This run uses the ASAP7 PDK with modified .lib files. The gates' delay, capacitance and power values were changed, so the results differ from those of the original ASAP7. The other PDK files (.lef, .gds, wire RC) are unchanged.

`src/rtl/register_readout.sv`:
```
// Captures a 32-bit register value on RE and streams it out a byte at a time (1-cycle capture latency).
// Ready=0 holds Dbyte/Valid; Done pulses one cycle after the last byte is accepted.
module register_readout #(
  parameter bit LSB_FIRST = 1'b1
) (
  input  logic        CLK,
  input  logic        RST,
  input  logic [31:0] Din,
  input  logic        RE,
  input  logic        Ready,
  output logic [7:0]  Dbyte,
  output logic        Valid,
  output logic        Busy,
  output logic        Done
);

  typedef enum logic [1:0] {
    IDLE = 2'd0,
    SEND = 2'd1,
    DONE = 2'd2
  } state_t;

  state_t      state;
  state_t      state_nxt;
  logic [31:0] shadow;
  logic [1:0]  cnt;
  logic [1:0]  sel;
  logic        capture;
  logic        xfer;

  always_comb begin
    state_nxt = state;
    capture   = 1'b0;
    xfer      = 1'b0;
    case (state)
      IDLE: begin
        if (RE) begin
          capture   = 1'b1;
          state_nxt = SEND;
        end
      end
      SEND: begin
        if (Ready) begin
          xfer = 1'b1;
          if (cnt == 2'd3) state_nxt = DONE;
        end
      end
      DONE:    state_nxt = IDLE;
      default: state_nxt = IDLE;
    endcase
  end

  // The counter parks at 3 on the final transfer; DONE/IDLE never look at it.
  always_ff @(posedge CLK) begin
    if (RST) begin
      state  <= IDLE;
      shadow <= 32'h0;
      cnt    <= 2'd0;
    end else begin
      state <= state_nxt;
      if (capture) begin
        shadow <= Din;
        cnt    <= 2'd0;
      end else if (xfer && (cnt != 2'd3)) begin
        cnt <= cnt + 2'd1;
      end
    end
  end

  assign sel = LSB_FIRST ? cnt : ~cnt;

  always_comb begin
    Dbyte = 8'h00;
    if (state == SEND) begin
      case (sel)
        2'd0:    Dbyte = shadow[7:0];
        2'd1:    Dbyte = shadow[15:8];
        2'd2:    Dbyte = shadow[23:16];
        default: Dbyte = shadow[31:24];
      endcase
    end
  end

  assign Valid = (state == SEND);
  assign Busy  = (state != IDLE);
  assign Done  = (state == DONE);

endmodule

```
`config.mk`:
```
export PLATFORM = asap7
export DESIGN_NAME = register_readout
export DESIGN_NICKNAME = d
export VERILOG_FILES = /design/src/rtl/register_readout.sv
export SDC_FILE = /design/constraint.sdc
export NUM_CORES = 1
export LEC_CHECK = 0
export ABC_AREA = 1
export BUFFER_PORTS_ARGS = -buffer_cell BUFx2_ASAP7_75t_R
export CORE_ASPECT_RATIO = 0.75
export CORE_MARGIN = 1
export CORE_UTILIZATION = 60
export CORNER = TC
export DETAILED_ROUTE_END_ITERATION = 12
export MAX_ROUTING_LAYER = M5
export PLACE_DENSITY = 0.84
export SLEW_MARGIN = 20
export SYNTH_ARGS = -nofsm -noshare
export SYNTH_HDL_FRONTEND = slang
export SYNTH_SLANG_ARGS = --single-unit
export TC_NLDM_LIB_FILES = /design/modified/asap7sc7p5t_AO_RVT_TT_nldm_211120.lib /design/modified/asap7sc7p5t_INVBUF_RVT_TT_nldm_220122.lib /design/modified/asap7sc7p5t_OA_RVT_TT_nldm_211120.lib /design/modified/asap7sc7p5t_SIMPLE_RVT_TT_nldm_211120.lib /design/modified/asap7sc7p5t_SEQ_RVT_TT_nldm_220123.lib
```
`constraint.sdc`:
```
# times in ps, capacitances in fF
create_clock -name CLK -period 400 [get_ports CLK]
set_input_delay 60 -clock CLK [delete_from_list [all_inputs] [get_ports CLK]]
set_output_delay 60 -clock CLK [all_outputs]
set_load 0.5 [all_outputs]
```
`asap7_excerpts/config.mk`:
```
# Some lines of asap7/config.mk
# A value set with ?= is a default, which the design's own settings replace.
export DONT_USE_CELLS          = *x1p*_ASAP7* *xp*_ASAP7*
export DONT_USE_CELLS          += SDF* ICG*
export PLACE_DENSITY ?= 0.60
export MIN_ROUTING_LAYER       ?= M2
export MIN_CLK_ROUTING_LAYER   ?= M4
export MAX_ROUTING_LAYER       ?= M7
```
`asap7_excerpts/tech.lef`:
```
# Some lines of asap7/lef/asap7_tech_1x_201209.lef
LAYER M2
  TYPE ROUTING ;
  DIRECTION HORIZONTAL ;
  WIDTH 0.018 ;
  PITCH 0.045 0.036 ;
END M2
LAYER M3
  TYPE ROUTING ;
  DIRECTION VERTICAL ;
  PITCH 0.036 ;
  WIDTH 0.018 ;
END M3
LAYER M4
  TYPE ROUTING ;
  DIRECTION HORIZONTAL ;
  PITCH 0.048 ;
  WIDTH 0.024 ;
END M4
LAYER M5
  TYPE ROUTING ;
  DIRECTION VERTICAL ;
  PITCH 0.048 ;
  WIDTH 0.024 ;
END M5
LAYER M6
  TYPE ROUTING ;
  DIRECTION HORIZONTAL ;
  PITCH 0.064 ;
  WIDTH 0.032 ;
END M6
LAYER M7
  TYPE ROUTING ;
  DIRECTION VERTICAL ;
  PITCH 0.064 ;
  WIDTH 0.032 ;
  TYPE ROUTING ;
  DIRECTION VERTICAL ;
END M7
# Some lines of asap7/lef/asap7sc7p5t_28_R_1x_220121a.lef
SITE asap7sc7p5t
  CLASS CORE ;
  SIZE 0.054 BY 0.270 ;
END asap7sc7p5t
```
`asap7_excerpts/setRC.tcl`:
```
# Some lines of asap7/setRC.tcl
# Resistance in kohm and capacitance in fF, per um of wire. Final timing uses extracted values instead.
set_layer_rc -layer M2 -resistance 4.62311E-02 -capacitance 1.84542E-01
set_layer_rc -layer M3 -resistance 3.63251E-02 -capacitance 1.53955E-01
set_layer_rc -layer M4 -resistance 2.03083E-02 -capacitance 1.89434E-01
set_layer_rc -layer M5 -resistance 1.93005E-02 -capacitance 1.71593E-01
set_layer_rc -layer M6 -resistance 1.18619E-02 -capacitance 1.76146E-01
set_layer_rc -layer M7 -resistance 1.25311E-02 -capacitance 1.47030E-01
set_wire_rc -signal -resistance 3.23151E-02 -capacitance 1.73323E-01
set_wire_rc -clock -resistance 5.13971E-02 -capacitance 1.44549E-01
```
`asap7_excerpts/modified/cells.lib`:
```
/* modified .lib (not the original values) */
/* An excerpt, not the whole library; the values are the modified ones that the flow read. It holds,
   for a selection of cell families, the type with the most instances after synthesis of the first
   run. Some cells of the worst setup path after layout of the first run are included. Delay tables
   are given for some arcs of that path, cut to the rows and columns near its slews and loads. Where
   several tables fit an arc's edges, the slowest sets its delay; tables that set no delay on this
   path are left out. Further tables are examples, with their first few index points only. Units and
   nominal conditions, the same in each file, are given once. Everything else is left out. */
/* /design/modified/asap7sc7p5t_AO_RVT_TT_nldm_211120.lib (modified) */
library (asap7sc7p5t_AO_RVT_TT_nldm_211120) {
  delay_model : table_lookup;
  capacitive_load_unit (1,ff);
  leakage_power_unit : "1pW";
  time_unit : "1ps";
  voltage_unit : "1V";
  nom_voltage : 0.7;
  lu_table_template (delay_template_7x7_x1) {
    variable_1 : input_net_transition;
    variable_2 : total_output_net_capacitance;
  }
  cell (AOI21x1_ASAP7_75t_R) {
    area : 0.11664;
    leakage_power () {
      value : 156.16;
    }
    pin (Y) {
      direction : output;
      function : "(!A1 * !B) + (!A2 * !B)";
      timing () {
        related_pin : "A2";
        timing_sense : negative_unate;
        timing_type : combinational;
        cell_rise (delay_template_7x7_x1) {
          index_1 ("10, 20, 40");
          index_2 ("0.36, 0.72, 1.44, 2.88");
          values ( \
            "12.4501, 14.1821, 17.6762, 24.518", \
            "15.2123, 17.2219, 20.947, 27.837", \
            "19.1226, 21.5652, 26.0544, 33.9633" \
          );
        }
      }
    }
    pin (A1) {
      direction : input;
      capacitance : 1.51303;
    }
    pin (A2) {
      direction : input;
      capacitance : 1.31007;
    }
    pin (B) {
      direction : input;
      capacitance : 1.54274;
    }
  }
}
/* /design/modified/asap7sc7p5t_INVBUF_RVT_TT_nldm_220122.lib (modified) */
library (asap7sc7p5t_INVBUF_RVT_TT_nldm_211120) {
  lu_table_template (delay_template_7x7_x1) {
    variable_1 : input_net_transition;
    variable_2 : total_output_net_capacitance;
  }
  cell (BUFx2_ASAP7_75t_R) {
    area : 0.0729;
    pin (Y) {
      direction : output;
      function : "A";
      timing () {
        related_pin : "A";
        timing_sense : positive_unate;
        timing_type : combinational;
        cell_rise (delay_template_7x7_x1) {
          index_1 ("20, 40, 80");
          index_2 ("1.44, 2.88");
          values ( \
            "23.7622, 27.3011", \
            "29.5631, 33.2128", \
            "37.4238, 41.1822" \
          );
        }
      }
    }
    pin (A) {
      direction : input;
      capacitance : 0.705248;
    }
  }
  cell (BUFx3_ASAP7_75t_R) {
    area : 0.08748;
    leakage_power () {
      value : 366.298;
    }
    pin (Y) {
      direction : output;
      function : "A";
    }
    pin (A) {
      direction : input;
      capacitance : 0.831059;
    }
  }
  cell (INVx1_ASAP7_75t_R) {
    area : 0.04374;
    leakage_power () {
      value : 102.829;
    }
    pin (Y) {
      direction : output;
      function : "!A";
      timing () {
        related_pin : "A";
        timing_sense : negative_unate;
        timing_type : combinational;
        cell_rise (delay_template_7x7_x1) {
          index_1 ("40, 80, 160");
          index_2 ("11.52, 23.04");
          values ( \
            "53.7612, 92.7063", \
            "67.0398, 105.806", \
            "91.246, 132.446" \
          );
        }
      }
    }
    pin (A) {
      direction : input;
      capacitance : 0.867899;
    }
  }
}
/* /design/modified/asap7sc7p5t_OA_RVT_TT_nldm_211120.lib (modified) */
library (asap7sc7p5t_OA_RVT_TT_nldm_211120) {
  lu_table_template (delay_template_7x7_x1) {
    variable_1 : input_net_transition;
    variable_2 : total_output_net_capacitance;
  }
  power_lut_template (power_template_7x7_x1) {
    variable_1 : input_transition_time;
    variable_2 : total_output_net_capacitance;
  }
  cell (OAI21x1_ASAP7_75t_R) {
    area : 0.11664;
    leakage_power () {
      value : 179.309;
    }
    pin (Y) {
      direction : output;
      function : "(!A1 * !A2) + (!B)";
      timing () {
        related_pin : "B";
        timing_sense : negative_unate;
        timing_type : combinational;
        when : "(!A1 * A2)";
        cell_fall (delay_template_7x7_x1) {
          index_1 ("40, 80, 160");
          index_2 ("0.72, 1.44");
          values ( \
            "18.2155, 22.1656", \
            "23.5449, 28.8878", \
            "30.5201, 37.5907" \
          );
        }
      }
      internal_power () {
        related_pin : "B";
        when : "(!A1 * A2)";
        rise_power (power_template_7x7_x1) {
          index_1 ("5, 10, 20");
          index_2 ("0.72, 1.44, 2.88");
          values ( \
            "0.554226, 0.560179, 0.569744", \
            "0.538083, 0.548863, 0.552782", \
            "0.531067, 0.534218, 0.546647" \
          );
        }
      }
    }
    pin (A1) {
      direction : input;
      capacitance : 1.42387;
    }
    pin (A2) {
      direction : input;
      capacitance : 1.2192;
    }
    pin (B) {
      direction : input;
      capacitance : 1.60088;
    }
  }
}
/* /design/modified/asap7sc7p5t_SIMPLE_RVT_TT_nldm_211120.lib (modified) */
library (asap7sc7p5t_SIMPLE_RVT_TT_nldm_211120) {
  lu_table_template (delay_template_7x7_x1) {
    variable_1 : input_net_transition;
    variable_2 : total_output_net_capacitance;
  }
  power_lut_template (power_template_7x7_x1) {
    variable_1 : input_transition_time;
    variable_2 : total_output_net_capacitance;
  }
  cell (AND2x2_ASAP7_75t_R) {
    area : 0.08748;
    leakage_power () {
      value : 211.198;
    }
    pin (Y) {
      direction : output;
      function : "(A * B)";
      timing () {
        related_pin : "B";
        timing_sense : positive_unate;
        timing_type : combinational;
        cell_fall (delay_template_7x7_x1) {
          index_1 ("20, 40");
          index_2 ("1.44, 2.88, 5.76");
          values ( \
            "25.8348, 29.1117, 34.7399", \
            "32.6826, 36.0732, 41.684" \
          );
        }
      }
      internal_power () {
        related_pin : "B";
        rise_power (power_template_7x7_x1) {
          index_1 ("5, 10");
          index_2 ("1.44, 2.88, 5.76");
          values ( \
            "0.183852, 0.192175, 0.200698", \
            "0.180301, 0.188533, 0.197251" \
          );
        }
      }
    }
    pin (A) {
      direction : input;
      capacitance : 0.66699;
    }
    pin (B) {
      direction : input;
      capacitance : 0.726324;
    }
  }
  cell (NOR2x1_ASAP7_75t_R) {
    area : 0.08748;
    leakage_power () {
      value : 196.13;
    }
    pin (Y) {
      direction : output;
      function : "(!A * !B)";
      timing () {
        related_pin : "A";
        timing_sense : negative_unate;
        timing_type : combinational;
        cell_rise (delay_template_7x7_x1) {
          index_1 ("5, 10");
          index_2 ("0.72, 1.44");
          values ( \
            "10.3507, 13.4797", \
            "12.0276, 15.1813" \
          );
        }
      }
    }
    pin (A) {
      direction : input;
      capacitance : 1.50204;
    }
    pin (B) {
      direction : input;
      capacitance : 1.52577;
    }
  }
  cell (OR3x1_ASAP7_75t_R) {
    area : 0.08748;
    leakage_power () {
      value : 129.41;
    }
    pin (Y) {
      direction : output;
      function : "(A) + (B) + (C)";
      timing () {
        related_pin : "A";
        timing_sense : positive_unate;
        timing_type : combinational;
        cell_rise (delay_template_7x7_x1) {
          index_1 ("5, 10, 20");
          index_2 ("0.72, 1.44, 2.88");
          values ( \
            "10.9099, 13.4193, 18.1882", \
            "12.2839, 14.7886, 19.565", \
            "14.6414, 17.1522, 21.9339" \
          );
        }
      }
    }
    pin (A) {
      direction : input;
      capacitance : 0.63883;
    }
    pin (B) {
      direction : input;
      capacitance : 0.597307;
    }
    pin (C) {
      direction : input;
      capacitance : 0.597616;
    }
  }
}
/* /design/modified/asap7sc7p5t_SEQ_RVT_TT_nldm_220123.lib (modified) */
library (asap7sc7p5t_SEQ_RVT_TT_nldm_220123) {
  lu_table_template (delay_template_7x7) {
    variable_1 : input_net_transition;
    variable_2 : total_output_net_capacitance;
  }
  power_lut_template (passive_power_template_7x1) {
    variable_1 : input_transition_time;
  }
  cell (DFFHQNx1_ASAP7_75t_R) {
    area : 0.2916;
    leakage_power () {
      value : 335.416;
    }
    pin (QN) {
      direction : output;
      function : "IQN";
      timing () {
        related_pin : "CLK";
        timing_sense : non_unate;
        timing_type : rising_edge;
        cell_fall (delay_template_7x7) {
          index_1 ("20, 40");
          index_2 ("5.76, 11.52");
          values ( \
            "72.5649, 92.1669", \
            "77.9133, 97.5298" \
          );
        }
      }
    }
    pin (CLK) {
      direction : input;
      capacitance : 0.512715;
      internal_power () {
        when : "(!D * !QN)";
        fall_power (passive_power_template_7x1) {
          index_1 ("5, 10, 20");
          values ( \
            "0.579575, 0.576109, 0.570151" \
          );
        }
      }
    }
    pin (D) {
      direction : input;
      capacitance : 0.603528;
    }
    ff (IQN,IQNN) {
      clocked_on : "CLK";
      next_state : "!D";
    }
  }
}
```
Results with the modified .lib:
# Cells and area after synthesis of the first run, for the excerpt's cell types
# synth_cells_by_type
lib_cell	count	area_um2
OAI21x1	49	5.715
AND2x2	43	3.762
DFFHQNx1	36	10.498
NOR2x1	32	2.799
INVx1	21	0.919
OR3x1	17	1.487
AOI21x1	12	1.400
BUFx3	5	0.437
BUFx2	3	0.219
types not in the excerpt (9)	21	2.683
total	239	29.918

# Cell delays on the worst setup path of the routed design of the first run
# Extracted parasitics: loads include the wires, and delays are computed at the effective capacitance, not at the whole load.
# layout_path_start
path_kind	register -> output
launch_clock_arrival_ps	61.5
# layout_arcs
lib_cell	pins	edges	wire_delay_in_ps	input_transition_ps	fanout	output_load_fF	cell_delay_ps	t_out_ps
DFFHQNx1	CLK->QN	rise->fall	0.0	38.5	7	6.03	78.2	139.7
INVx1	A->Y	fall->rise	0.5	53.6	14	13.57	64.6	204.8
OAI21x1	B->Y	rise->fall	1.5	111.6	1	0.77	26.7	233.0
AND2x2	B->Y	fall->fall	0.1	30.4	1	1.42	29.3	262.4
AOI21x1	A2->Y	fall->rise	0.1	10.9	1	0.77	14.7	277.2
BUFx2	A->Y	rise->rise	0.1	23.7	1	0.73	23.1	300.3
# layout_path_end
t_arrival_ps	300.4
t_required_ps	340.0
setup_slack_ps	39.6

Results with the modified .lib:
==> metrics.md, run 1 <==
| Metric | Value |
|---|---|
| Synth area leader | `DFFHQNx1` |
| Post-Synthesis Net Count | `275` |
| Leak | `approximately 42 nW` |
| Family with the most delay on the worst path | `buffers and inverters` |
| Status | `completed` |
| Routability Congestion | `~0.53` |
| Sum of negative setup slack | `0 ps` |
| Clock tree buffer depth | `2` |
| Total power | `around 0.26 mW` |
| Largest net degree at the start of global routing | `35` |
| Worst path slowest cell | `DFFHQNx1` |
| Setup Viol. Count Final | `0` |
| Worst Path Required | `340 ps` |
| Setup bufs post-CTS | `0` |
| Worst-case reg-to-reg path depth | `5` |
| Switching share of power | `between 30% and 40%` |
| Post-synth top area share | `between 30% and 40%` |
| Seq/Total Area, Yosys | `35.1%` |
| Via density | `6.00` |
| Remaining DRCs | `0` |
| Gate count of the mapped netlist | `between 200 and 250` |
| Placed Instances | `318` |
| Yosys reg bits | `36` |
| Synth warn | `1` |
| # rows | `22` |
| Worst min-delay path class | `in -> reg` |
| Crit path arrival time | `roughly 300 ps` |
| Clock latency on the worst-skew pair | `60 ps` |
| Number of routed nets with antenna violations | `0` |
| Post-DP HPWL | `around 380 um` |
| VDD IR max | `roughly 2.7 mV` |
| Sw power | `0.0827 mW` |
| M3 wire len | `199 um` |
| Core Util, Final | `a little over two thirds` |
| CTS root buf | `BUFx2` |
| Internal power | `0.181 mW` |
| Final setup margin | `just under 40 ps` |
| Skew final | `5.55 ps` |
| WL final | `approximately 480 um` |
| Kind of start point of the critical path | `flip-flop` |
| Worst rel slew slack | `60.7%` |
| Die Wd | `just over 10 um` |
| Post-CTS Resized | `0` |
| Ant diodes | `0` |
| Clk pwr share | `~25%` |
| # port buffers | `46` |
| Slew Limit Fails | `0` |
| NumNets Final | `around 320` |
| Library cells used by synthesis | `18` |
| Critical path buffers and inverters | `2` |
| Crit path cell chain | `INVx1 -> OAI21x1 -> AND2x2 -> AOI21x1 -> BUFx2` |
| Pre-CTS setup slack | `~110 ps` |
| Kind of critical path | `reg -> out` |
| DRT M2 WL | `approximately 220 um` |
| Final std cells w/o fill | `roughly 330` |
| Syn_area_per_cell | `between 0.1 and 0.15 um2` |
| Crit-path max FO | `14` |
| Power per cell area | `7830 nW/um2` |
| Max stage delay on crit path | `between 70 and 80 ps` |
| WP depth | `5` |
| Num CTS Buffers | `5` |
| Worst r2r dst | `shadow[5]` |
| Sequential share of power | `a little under half` |
| Gr usage total | `around a tenth` |
| Mapped Area | `~30 um2` |
| Worst hold path endpoint | `shadow[28]` |
| DR WL M4 | `~42 um` |
| Vias | `about 2000` |
| Reg-to-reg startpoint | `state[0]` |
| Initial Utilization | `about 62%` |
| Core footprint | `between 40 and 50 um2` |
| CTS tree | `built` |
| Final worst-path cycle share | `roughly nine tenths` |
| Hold depth | `3` |
| Avg WL per Cell | `roughly 1.5 um` |
| Clock transition at the registers of the reported paths | `38 ps` |
| Ports | `47` |
| Critical Path Sink Type | `output pin` |
| Comb pwr share | `roughly 29%` |
| Hold_sp | `Din[28]` |
| Setup slack, reg-to-reg | `between 100 and 150 ps` |
| Slew @ Worst Pin | `approximately 130 ps` |
| Initial DRC count | `21` |
| Ranking of synthesized cells by area | `DFFHQNx1, OAI21x1, AND2x2` |
| Cts hold-fix bufs | `0` |
| # clock sinks | `36` |
| Minimum clock period | `360 ps` |
| Die height | `8.12 um` |
| CTS H-Tree Depth | `2` |
| Global-route wire length before repair | `slightly above 800 um` |
| Unrepaired setup endpoints after global routing | `false` |
| Gr ovfl total | `0` |
| Final Hold Vio Count | `0` |
| Number of global-route vias before repair | `between 1500 and 2000` |
| Fmax | `roughly 2800 MHz` |
| Share of post-route cells with drive strength above 1 | `between 30% and 40%` |
| Layout Area Growth over Synthesis | `12.4%` |
| Max cap viols | `0` |
| DR pass1 iterations | `2` |
| Die ar. | `slightly above 80 um2` |
[placed cells by master (no fill, tap or decap), drive strengths merged]
cell,n
BUF,58
OAI21,49
AND2,43
DFFHQN,36
NOR2,35
INV,25
OR3,18
AOI21,12
OR2,3
AND3,2
[worst max-delay path by stage]
stage          slack [ps]       end    from
2_1_floorplan         159  Dbyte[0]  cnt[0]
6_report               40  Dbyte[3]  cnt[0]
3_3_place_gp          116  Dbyte[3]  cnt[0]
4_1_cts                41  Dbyte[5]  cnt[0]
5_1_grt                26  Dbyte[3]  cnt[0]
3_5_place_dp          113  Dbyte[5]  cnt[0]
[metrics by stage]
| step | hold WS, ps | area (um2) |
|---|---|---|
| final | 23.8 | 33.6 |
| after global routing | 20.2 | 33.6 |
| after CTS | 23.3 | 33.6 |
| after detailed placement | 72.3 | 33.1 |
| after global placement | 72.9 | 33.1 |
| after floorplan | 70.3 | 29.9 |
[worst reg2reg max path: stages (launching register included)]
cell and delay [ps]:
DFFHQNx1 71, INVx2 15, OR3x2 61, BUFx6f 61, AND2x2 36, NOR2x1 13
[cells in the mapped netlist, drive strengths merged]
| cell type | number |
|---|---|
| AOI21 | 12 |
| OAI21 | 49 |
| NOR2 | 35 |
| INV | 25 |
| DFFHQN | 36 |
| BUF | 16 |
| AND2 | 43 |
| OR3 | 18 |
| AND3 | 2 |
| OR2 | 3 |
[power by group through the flow]
stage               clock, mW  sequential [mW]  combinational [mW]
floorplan                   0            0.127              0.0675
global placement            0            0.128              0.0752
detailed placement          0            0.128              0.0759
CTS                    0.0653            0.123              0.0762
global route           0.0687            0.124              0.0785
finish                 0.0648            0.123              0.0755
[flip-flops by register name, summed over array words and instances, names as in the netlist]
name,count
cnt,2
shadow,32
state,2
[cell families (layout without fill, tap and decap cells)]
group,count (synthesis),after routing,share of synthesized area [%]
AOI/OAI and AO/OA,61,61,23.8
buffers and inverters,41,83,11.0
DFF,36,36,35.1
and+or+nand+nor,101,101,30.2
[final cells by class]
class	instances	area [um2]
inverters	25	1.17
well taps	44	1.28
repair buffers	51	3.97
clock buffers	7	0.583
multi-input cells	162	16.1
fillers	269	14.5
flip-flops and latches	36	10.5
[metal layers]
metal	GRT usage [%]	share of wire (%)	up-vias
M7	-	0	-
M6	-	0	0
M3	13.3	41	80
M5	2.99	4.8	0
M1	-	-	839
M4	4.09	8.7	33
M2	19.0	45	997
No activity file was read; power rests on OpenSTA's default activity.
==> run 2: changes to the inputs <==
--- a/config.mk
+++ b/config.mk
@@ -6,14 +6,14 @@
 export NUM_CORES = 1
 export LEC_CHECK = 0
 export ABC_AREA = 1
-export BUFFER_PORTS_ARGS = -buffer_cell BUFx2_ASAP7_75t_R
 export CORE_ASPECT_RATIO = 0.75
 export CORE_MARGIN = 1
 export CORE_UTILIZATION = 60
 export CORNER = TC
 export DETAILED_ROUTE_END_ITERATION = 12
+export DONT_BUFFER_PORTS = 1
 export MAX_ROUTING_LAYER = M5
-export PLACE_DENSITY = 0.84
+export PLACE_DENSITY = 0.75
 export SLEW_MARGIN = 20
 export SYNTH_ARGS = -nofsm -noshare
 export SYNTH_HDL_FRONTEND = slang
Results with the modified .lib:
==> run 2 against run 1 <==
Compared with the run above:
- count of clock-buffer cells in the layout stayed put
- clock skew is 0.99 ps higher
- sequential share of layout area is 3.0 points higher
- critical path depth is 1 lower
- sequential cell count stayed put
- worst setup slack worse by 11 ps
- final area is 8.8% lower
- fmax is 3.0% lower
- hold slack worse by 22 ps
- critical path type unchanged
- largest cell class unchanged
==> metrics.md, run 2 (same netlist as run 1, synthesis figures left out) <==
| Metric | Value |
|---|---|
| Ports | `47 (unchanged)` |
| Commonest cells after routing, fill and taps aside | `OAI21x1, AND2x2, DFFHQNx1` |
| # port buffers | `0 (-100%)` |
| Die ar. | `82.4 um2 (unchanged)` |
| NumNets Final | `276 (-13%)` |
| Crit-path max FO | `16 (+2)` |
| Minimum clock period | `371 ps (+11.0 ps)` |
| Final Hold Vio Count | `0 (unchanged)` |
| Slew @ Worst Pin | `170 ps (+44.7 ps)` |
| Num CTS Buffers | `5 (unchanged)` |
| Die Wd | `10.2 um (unchanged)` |
| Post-CTS Resized | `0 (unchanged)` |
| Worst min-delay path class | `in -> reg` |
| Biggest regs | `shadow: 32 flops, cnt: 2 flops, state: 2 flops` |
| Critical path buffers and inverters | `1 (-1)` |
| Avg WL per Cell | `1.80 um (+21%)` |
| Leak | `36.0 nW (-15%)` |
| Crit path arrival time | `311 ps (+11 ps)` |
| Critical Path Sink Type | `output pin` |
| # rows | `22 (unchanged)` |
| Cts hold-fix bufs | `0 (unchanged)` |
| Largest register FFs | `32 (unchanged)` |
| Remaining DRCs | `0 (unchanged)` |
| VDD IR max | `2.97 mV (+12%)` |
| Die height | `8.12 um (unchanged)` |
| Core footprint | `48.1 um2 (unchanged)` |
| Switching share of power | `31.6% (+0.23 points)` |
| Status | `completed` |
| Gr usage total | `10.6% (+0.30 points)` |
| Comb pwr share | `25.5% (-3.2 points)` |
| Initial Utilization | `62.2% (unchanged)` |
| WL final | `514 um (+6.2%)` |
| Cell Area, Placed | `29.6 um2 (-11%)` |
| Design area | `30.7 um2 (-8.8%)` |
| Kind of start point of the critical path | `flip-flop` |
| Routability Congestion | `0.554 (+4.6%)` |
| Worst rel slew slack | `46.7% (-14 points)` |
| Commonest non-fill, non-tap cell in the layout | `OAI21x1` |
| Skew final | `6.54 ps (+0.987 ps)` |
| Max cap viols | `0 (unchanged)` |
| Clock transition at the registers of the reported paths | `40 ps (about the same)` |
| Worst Path Required | `340 ps (about the same)` |
| Slew Limit Fails | `0 (unchanged)` |
| CTS root buf | `BUFx2` |
| Reg with most FFs | `shadow` |
| Max stage delay on crit path | `93 ps (+15 ps)` |
| Post-DP HPWL | `407 um (+8.5%)` |
| Unrepaired setup endpoints after global routing | `false` |
| Sw power | `0.0823 mW (-0.55%)` |
| CTS tree | `built` |
| Vias | `1819 (-6.7%)` |
| Core Util, Final | `63.8% (-6.2 points)` |
| Number of routed nets with antenna violations | `0 (unchanged)` |
| Internal power | `0.178 mW (-1.6%)` |
| # clock sinks | `36 (unchanged)` |
| Clk pwr share | `27.2% (+2.6 points)` |
| Ant diodes | `0 (unchanged)` |
| Clock tree buffer depth | `2 (unchanged)` |
| Worst path slowest cell | `DFFHQNx1` |
| Family with the most delay on the worst path | `flip-flops` |
| Layout Area Growth over Synthesis | `2.53%` |
| Final worst-path cycle share | `92.8% (+2.7 points)` |
| Gr ovfl total | `0 (unchanged)` |
| Crit path cell chain | `INVx1 -> OAI21x1 -> AND2x2 -> AOI21x1` |
| Total power | `0.260 mW (-1.3%)` |
| Sum of negative setup slack | `0 ps (unchanged)` |
| DR pass1 iterations | `2 (unchanged)` |
| Setup Viol. Count Final | `0 (unchanged)` |
| Via density | `6.38 (+6.4%)` |
| Sequential share of power | `47.3% (+0.6 points)` |
| Share of post-route cells with drive strength above 1 | `29.9% (-10 points)` |
| CTS H-Tree Depth | `2 (unchanged)` |
| Fmax | `2690 MHz (-3.0%)` |
| Kind of critical path | `reg -> out` |
| Setup bufs post-CTS | `0 (unchanged)` |
| Power per cell area | `8480 nW/um2 (+8.3%)` |
| Largest net degree at the start of global routing | `30 (-14%)` |
| Number of global-route vias before repair | `1684 (-8.5%)` |
| Clock latency on the worst-skew pair | `60 ps (about the same)` |
| # fillers | `275 (+2.2%)` |
| Global-route wire length before repair | `839 um (+1.9%)` |
| Initial DRC count | `15 (-29%)` |
## run 2: cell count changes in the layout (fill, tap and decap cells not counted)
cell / before / now
INVx3: 1 / 2
BUFx2: 52 / 12
BUFx6f: 4 / 2
BUFx8: 0 / 1
## run 2: area by class of cell
cell class / count / area, um2 / area share, %
sequential: 36 / 10.5 / 34.2
inverter: 25 / 1.17 / 3.80
timing repair buffer: 10 / 0.904 / 2.95
clock inverter: 1 / 0.0729 / 0.238
multi-input combinational: 162 / 16.1 / 52.6
clock buffer: 7 / 0.612 / 2.00
tap: 44 / 1.28 / 4.18
## run 2: worst register-to-register path: cells and delay by family, from the launching register on
kind	cells	stage delay (ps)
buffers and inverters	2	86
and+or+nand+nor	3	122
DFF	1	72
## run 2: metal layers
layer,wire length (um),track usage [%],vias to the layer above,share of wire (%)
M7,0,-,-,0
M6,0,-,0,0
M5,20,2.47,0,3.9
M4,38,3.43,30,7.4
M3,231,14.3,86,45
M2,223,20.2,945,43
M1,-,-,758,-
## run 2: stage by stage
stage,worst slack [ps],hold WS [ps],instances
after floorplan,159,70.3,239
after global placement,106,72.6,271
after detailed placement,103,73.0,271
after CTS,29.7,1.26,279
after global routing,14.8,0.103,285
final,28.7,2.19,285
## run 2: final timing paths
kind                     end  depth (start not counted)       from  slack (ps)
setup / recovery    Dbyte[7]                          4     cnt[1]          29
hold / removal     shadow[9]                          2     Din[9]           2
hold reg to reg    shadow[7]                          2  shadow[7]          72
setup reg to reg  shadow[22]                          5   state[1]         104
## run 2: power by group through the flow
stage | sequential, mW | combinational [mW] | clock, mW
after detailed placement | 0.128 | 0.0648 | 0
after global routing | 0.124 | 0.0689 | 0.0750
final | 0.123 | 0.0663 | 0.0708
after floorplan | 0.127 | 0.0675 | 0
after CTS | 0.123 | 0.0650 | 0.0716
after global placement | 0.128 | 0.0639 | 0
==> run 3: changes to the inputs <==
--- a/config.mk
+++ b/config.mk
@@ -5,7 +5,6 @@
 export SDC_FILE = /design/constraint.sdc
 export NUM_CORES = 1
 export LEC_CHECK = 0
-export ABC_AREA = 1
 export CORE_ASPECT_RATIO = 0.75
 export CORE_MARGIN = 1
 export CORE_UTILIZATION = 60
Results with the modified .lib:
==> run 3 against run 2 <==
Compared with the run above:
- core utilization grew 1.3 points
- sequential power about the same
- critical path depth is the same
- hold slack better by 2.0 ps
- register-to-register slack gained 10 ps
- non-clock buffer count is 8 lower
- clock power is 8.2% lower
- critical path type unchanged
- critical endpoint is now Dbyte[5]
- largest cell class is now registers
- largest power group unchanged
==> metrics.md, run 3 <==
| Metric | Value |
|---|---|
| Gate count of the mapped netlist | `173 (-28%)` |
| Main synth FF type | `DFFHQNx1` |
| # rows | `19 (-14%)` |
| Largest register FFs | `32 (unchanged)` |
| Die height | `7.38 um (-9.1%)` |
| Leak | `27.9 nW (-22%)` |
| Global-route wire length before repair | `625 um (-26%)` |
| Power per cell area | `9180 nW/um2 (+8.2%)` |
| Clock transition at the registers of the reported paths | `37 ps (-3 ps)` |
| Die Wd | `9.17 um (-9.7%)` |
| Crit-path max FO | `35 (+19)` |
| DR pass1 iterations | `4 (+2)` |
| Remaining DRCs | `0 (unchanged)` |
| Setup bufs post-CTS | `0 (unchanged)` |
| Num CTS Buffers | `5 (unchanged)` |
| Seq/Total Area, Yosys | `45.4% (+10 points)` |
| Yosys reg bits | `36 (unchanged)` |
| Asr flop ratio synth | `0% (unchanged)` |
| Critical Path Sink Type | `output pin` |
| Clock tree buffer depth | `2 (unchanged)` |
| Crit path cell chain | `BUFx3 -> NAND2x1 -> OA211x2 -> OA21x2` |
| Mapped Area | `23.1 um2 (-23%)` |
| VDD IR max | `2.39 mV (-20%)` |
| Synth warn | `1 (unchanged)` |
| Routability Congestion | `0.569 (+2.7%)` |
| Ant diodes | `0 (unchanged)` |
| Worst Path Required | `340 ps (about the same)` |
| Core footprint | `36.6 um2 (-24%)` |
| Cell Area, Placed | `23.2 um2 (-22%)` |
| Via density | `6.83 (+7.0%)` |
| Unrepaired setup endpoints after global routing | `false` |
| # clock sinks | `36 (unchanged)` |
| Synth area leader | `DFFHQNx1` |
| Ranking of synthesized cells by area | `DFFHQNx1, AO22x1, OA211x2` |
| Commonest non-fill, non-tap cell in the layout | `INVx1` |
| Biggest regs | `shadow: 32 flops, cnt: 2 flops, state: 2 flops` |
| Ports | `47 (unchanged)` |
| Syn_area_per_cell | `0.134 um2 (+6.7%)` |
| Minimum clock period | `354 ps (-17.1 ps)` |
| Number of global-route vias before repair | `1399 (-17%)` |
| Worst rel slew slack | `57.5% (+11 points)` |
| CTS root buf | `BUFx2` |
| Library cells used by synthesis | `17 (-1)` |
| Initial DRC count | `22 (+7)` |
| Clock latency on the worst-skew pair | `58 ps (-2 ps)` |
| Slew Limit Fails | `0 (unchanged)` |
| Top post-synthesis cells by count | `INVx1, DFFHQNx1, AO22x1` |
| Reg with most FFs | `shadow` |
| Commonest cells after routing, fill and taps aside | `INVx1, DFFHQNx1, AO22x1` |
| Kind of critical path | `reg -> out` |
| Crit path arrival time | `294 ps (-17 ps)` |
| NumNets Final | `206 (-25%)` |
| Fmax | `2820 MHz (+4.8%)` |
| Gr ovfl total | `0 (unchanged)` |
| Post-synth top area share | `45.4% (+10 points)` |
| Critical path buffers and inverters | `1 (unchanged)` |
| # port buffers | `0 (unchanged)` |
| Final worst-path cycle share | `88.6% (-4.3 points)` |
| Post-DP HPWL | `288 um (-29%)` |
| Worst path slowest cell | `BUFx3` |
| Layout Area Growth over Synthesis | `2.90%` |
| Post-CTS Resized | `0 (unchanged)` |
| Gr usage total | `9.88% (-0.76 points)` |
| Number of routed nets with antenna violations | `0 (unchanged)` |
| Post-Synthesis Net Count | `209 (-24%)` |
| Skew final | `4.32 ps (-2.22 ps)` |
| Setup Viol. Count Final | `0 (unchanged)` |
| WL final | `394 um (-23%)` |
| CTS tree | `built` |
| Final Hold Vio Count | `0 (unchanged)` |
| Status | `completed` |
| Initial Utilization | `63.2% (+1.0 points)` |
| Family with the most delay on the worst path | `compound AO/OA/AOI/OAI gates` |
| Vias | `1420 (-22%)` |
| Avg WL per Cell | `1.89 um (+5.0%)` |
| Cts hold-fix bufs | `0 (unchanged)` |
| Worst min-delay path class | `in -> reg` |
| Die ar. | `67.6 um2 (-18%)` |
| Kind of start point of the critical path | `flip-flop` |
| Slew @ Worst Pin | `136 ps (-34.3 ps)` |
| CTS H-Tree Depth | `2 (unchanged)` |
| Design area | `23.8 um2 (-22%)` |
| Sum of negative setup slack | `0 ps (unchanged)` |
| Max stage delay on crit path | `65 ps (-28 ps)` |
| Largest net degree at the start of global routing | `36 (+20%)` |
| Max cap viols | `0 (unchanged)` |
| Count leader, synth | `INVx1` |
| Share of post-route cells with drive strength above 1 | `24.1% (-5.8 points)` |
run 3: cell count changes after synthesis, moves of 10 or more:
cell	before	now
INVx1	21	39
AOI21x1	12	0
OR3x1	17	1
NAND2x1	0	16
OA21x2	0	10
NOR2x1	32	0
OA211x2	0	17
AO22x1	0	30
AND2x2	43	2
OAI21x1	49	0
run 3: area by class of cell:
cell class                      instances  area [um2]
Clock buffer                            7       0.583
Fill cell                             190        12.8
Inverter                               39        1.71
Multi-Input combinational cell         86        9.71
Sequential cell                        36        10.5
Tap cell                               38        1.11
Timing Repair Buffer                    2       0.175
run 3: stage by stage:
stage | setup slack (ps) | hold slack [ps] | cells | util [%] | power, mW
final | 45.8 | 4.23 | 208 | 65.0 | 0.218
after global routing | 35.0 | 0.319 | 208 | 65.0 | 0.224
after CTS | 51.1 | 3.18 | 208 | 65.0 | 0.219
after detailed placement | 120 | 67.2 | 201 | 63.4 | 0.158
after global placement | 124 | 67.2 | 201 | 63.4 | 0.158
after floorplan | 136 | 65.8 | 173 | - | 0.158
run 3: path summary, 6_finish.rpt:
check	from	endpoint	slack [ps]	cells past startpoint
worst max register to register	state[1]	shadow[17]	115	3
worst max-delay path	cnt[0]	Dbyte[5]	46	4
worst min register to register	shadow[28]	shadow[28]	67	2
worst min-delay path	Din[2]	shadow[2]	4	1
run 3: logic make-up (layout without fill, tap and decap cells):
group,count (synthesis),after routing,synth area share [%]
buf+inv,51,48,12.6
compound gates,60,60,31.7
simple gates,26,26,10.3
flops,36,36,45.4
run 3: worst reg2reg max path: stages (launching register included):
cell	delay, ps
DFFHQNx1	86
AND4x1	78
BUFx3	58
AO22x1	50
run 3: metal layers:
metal / global-route usage, % / wire length (um)
M2: 16.8 / 170
M3: 13.0 / 159
M4: 4.01 / 37
M5: 3.55 / 26
M6: - / 0
M7: - / 0
run 3: power breakdown:
part           total (mW)  switching [mW]  leakage, nW  internal [mW]
clock              0.0650          0.0367         1.10         0.0283
combinational      0.0314          0.0164         15.0         0.0150
sequential          0.122         0.00513         11.8          0.117
total               0.218          0.0582         27.9          0.160
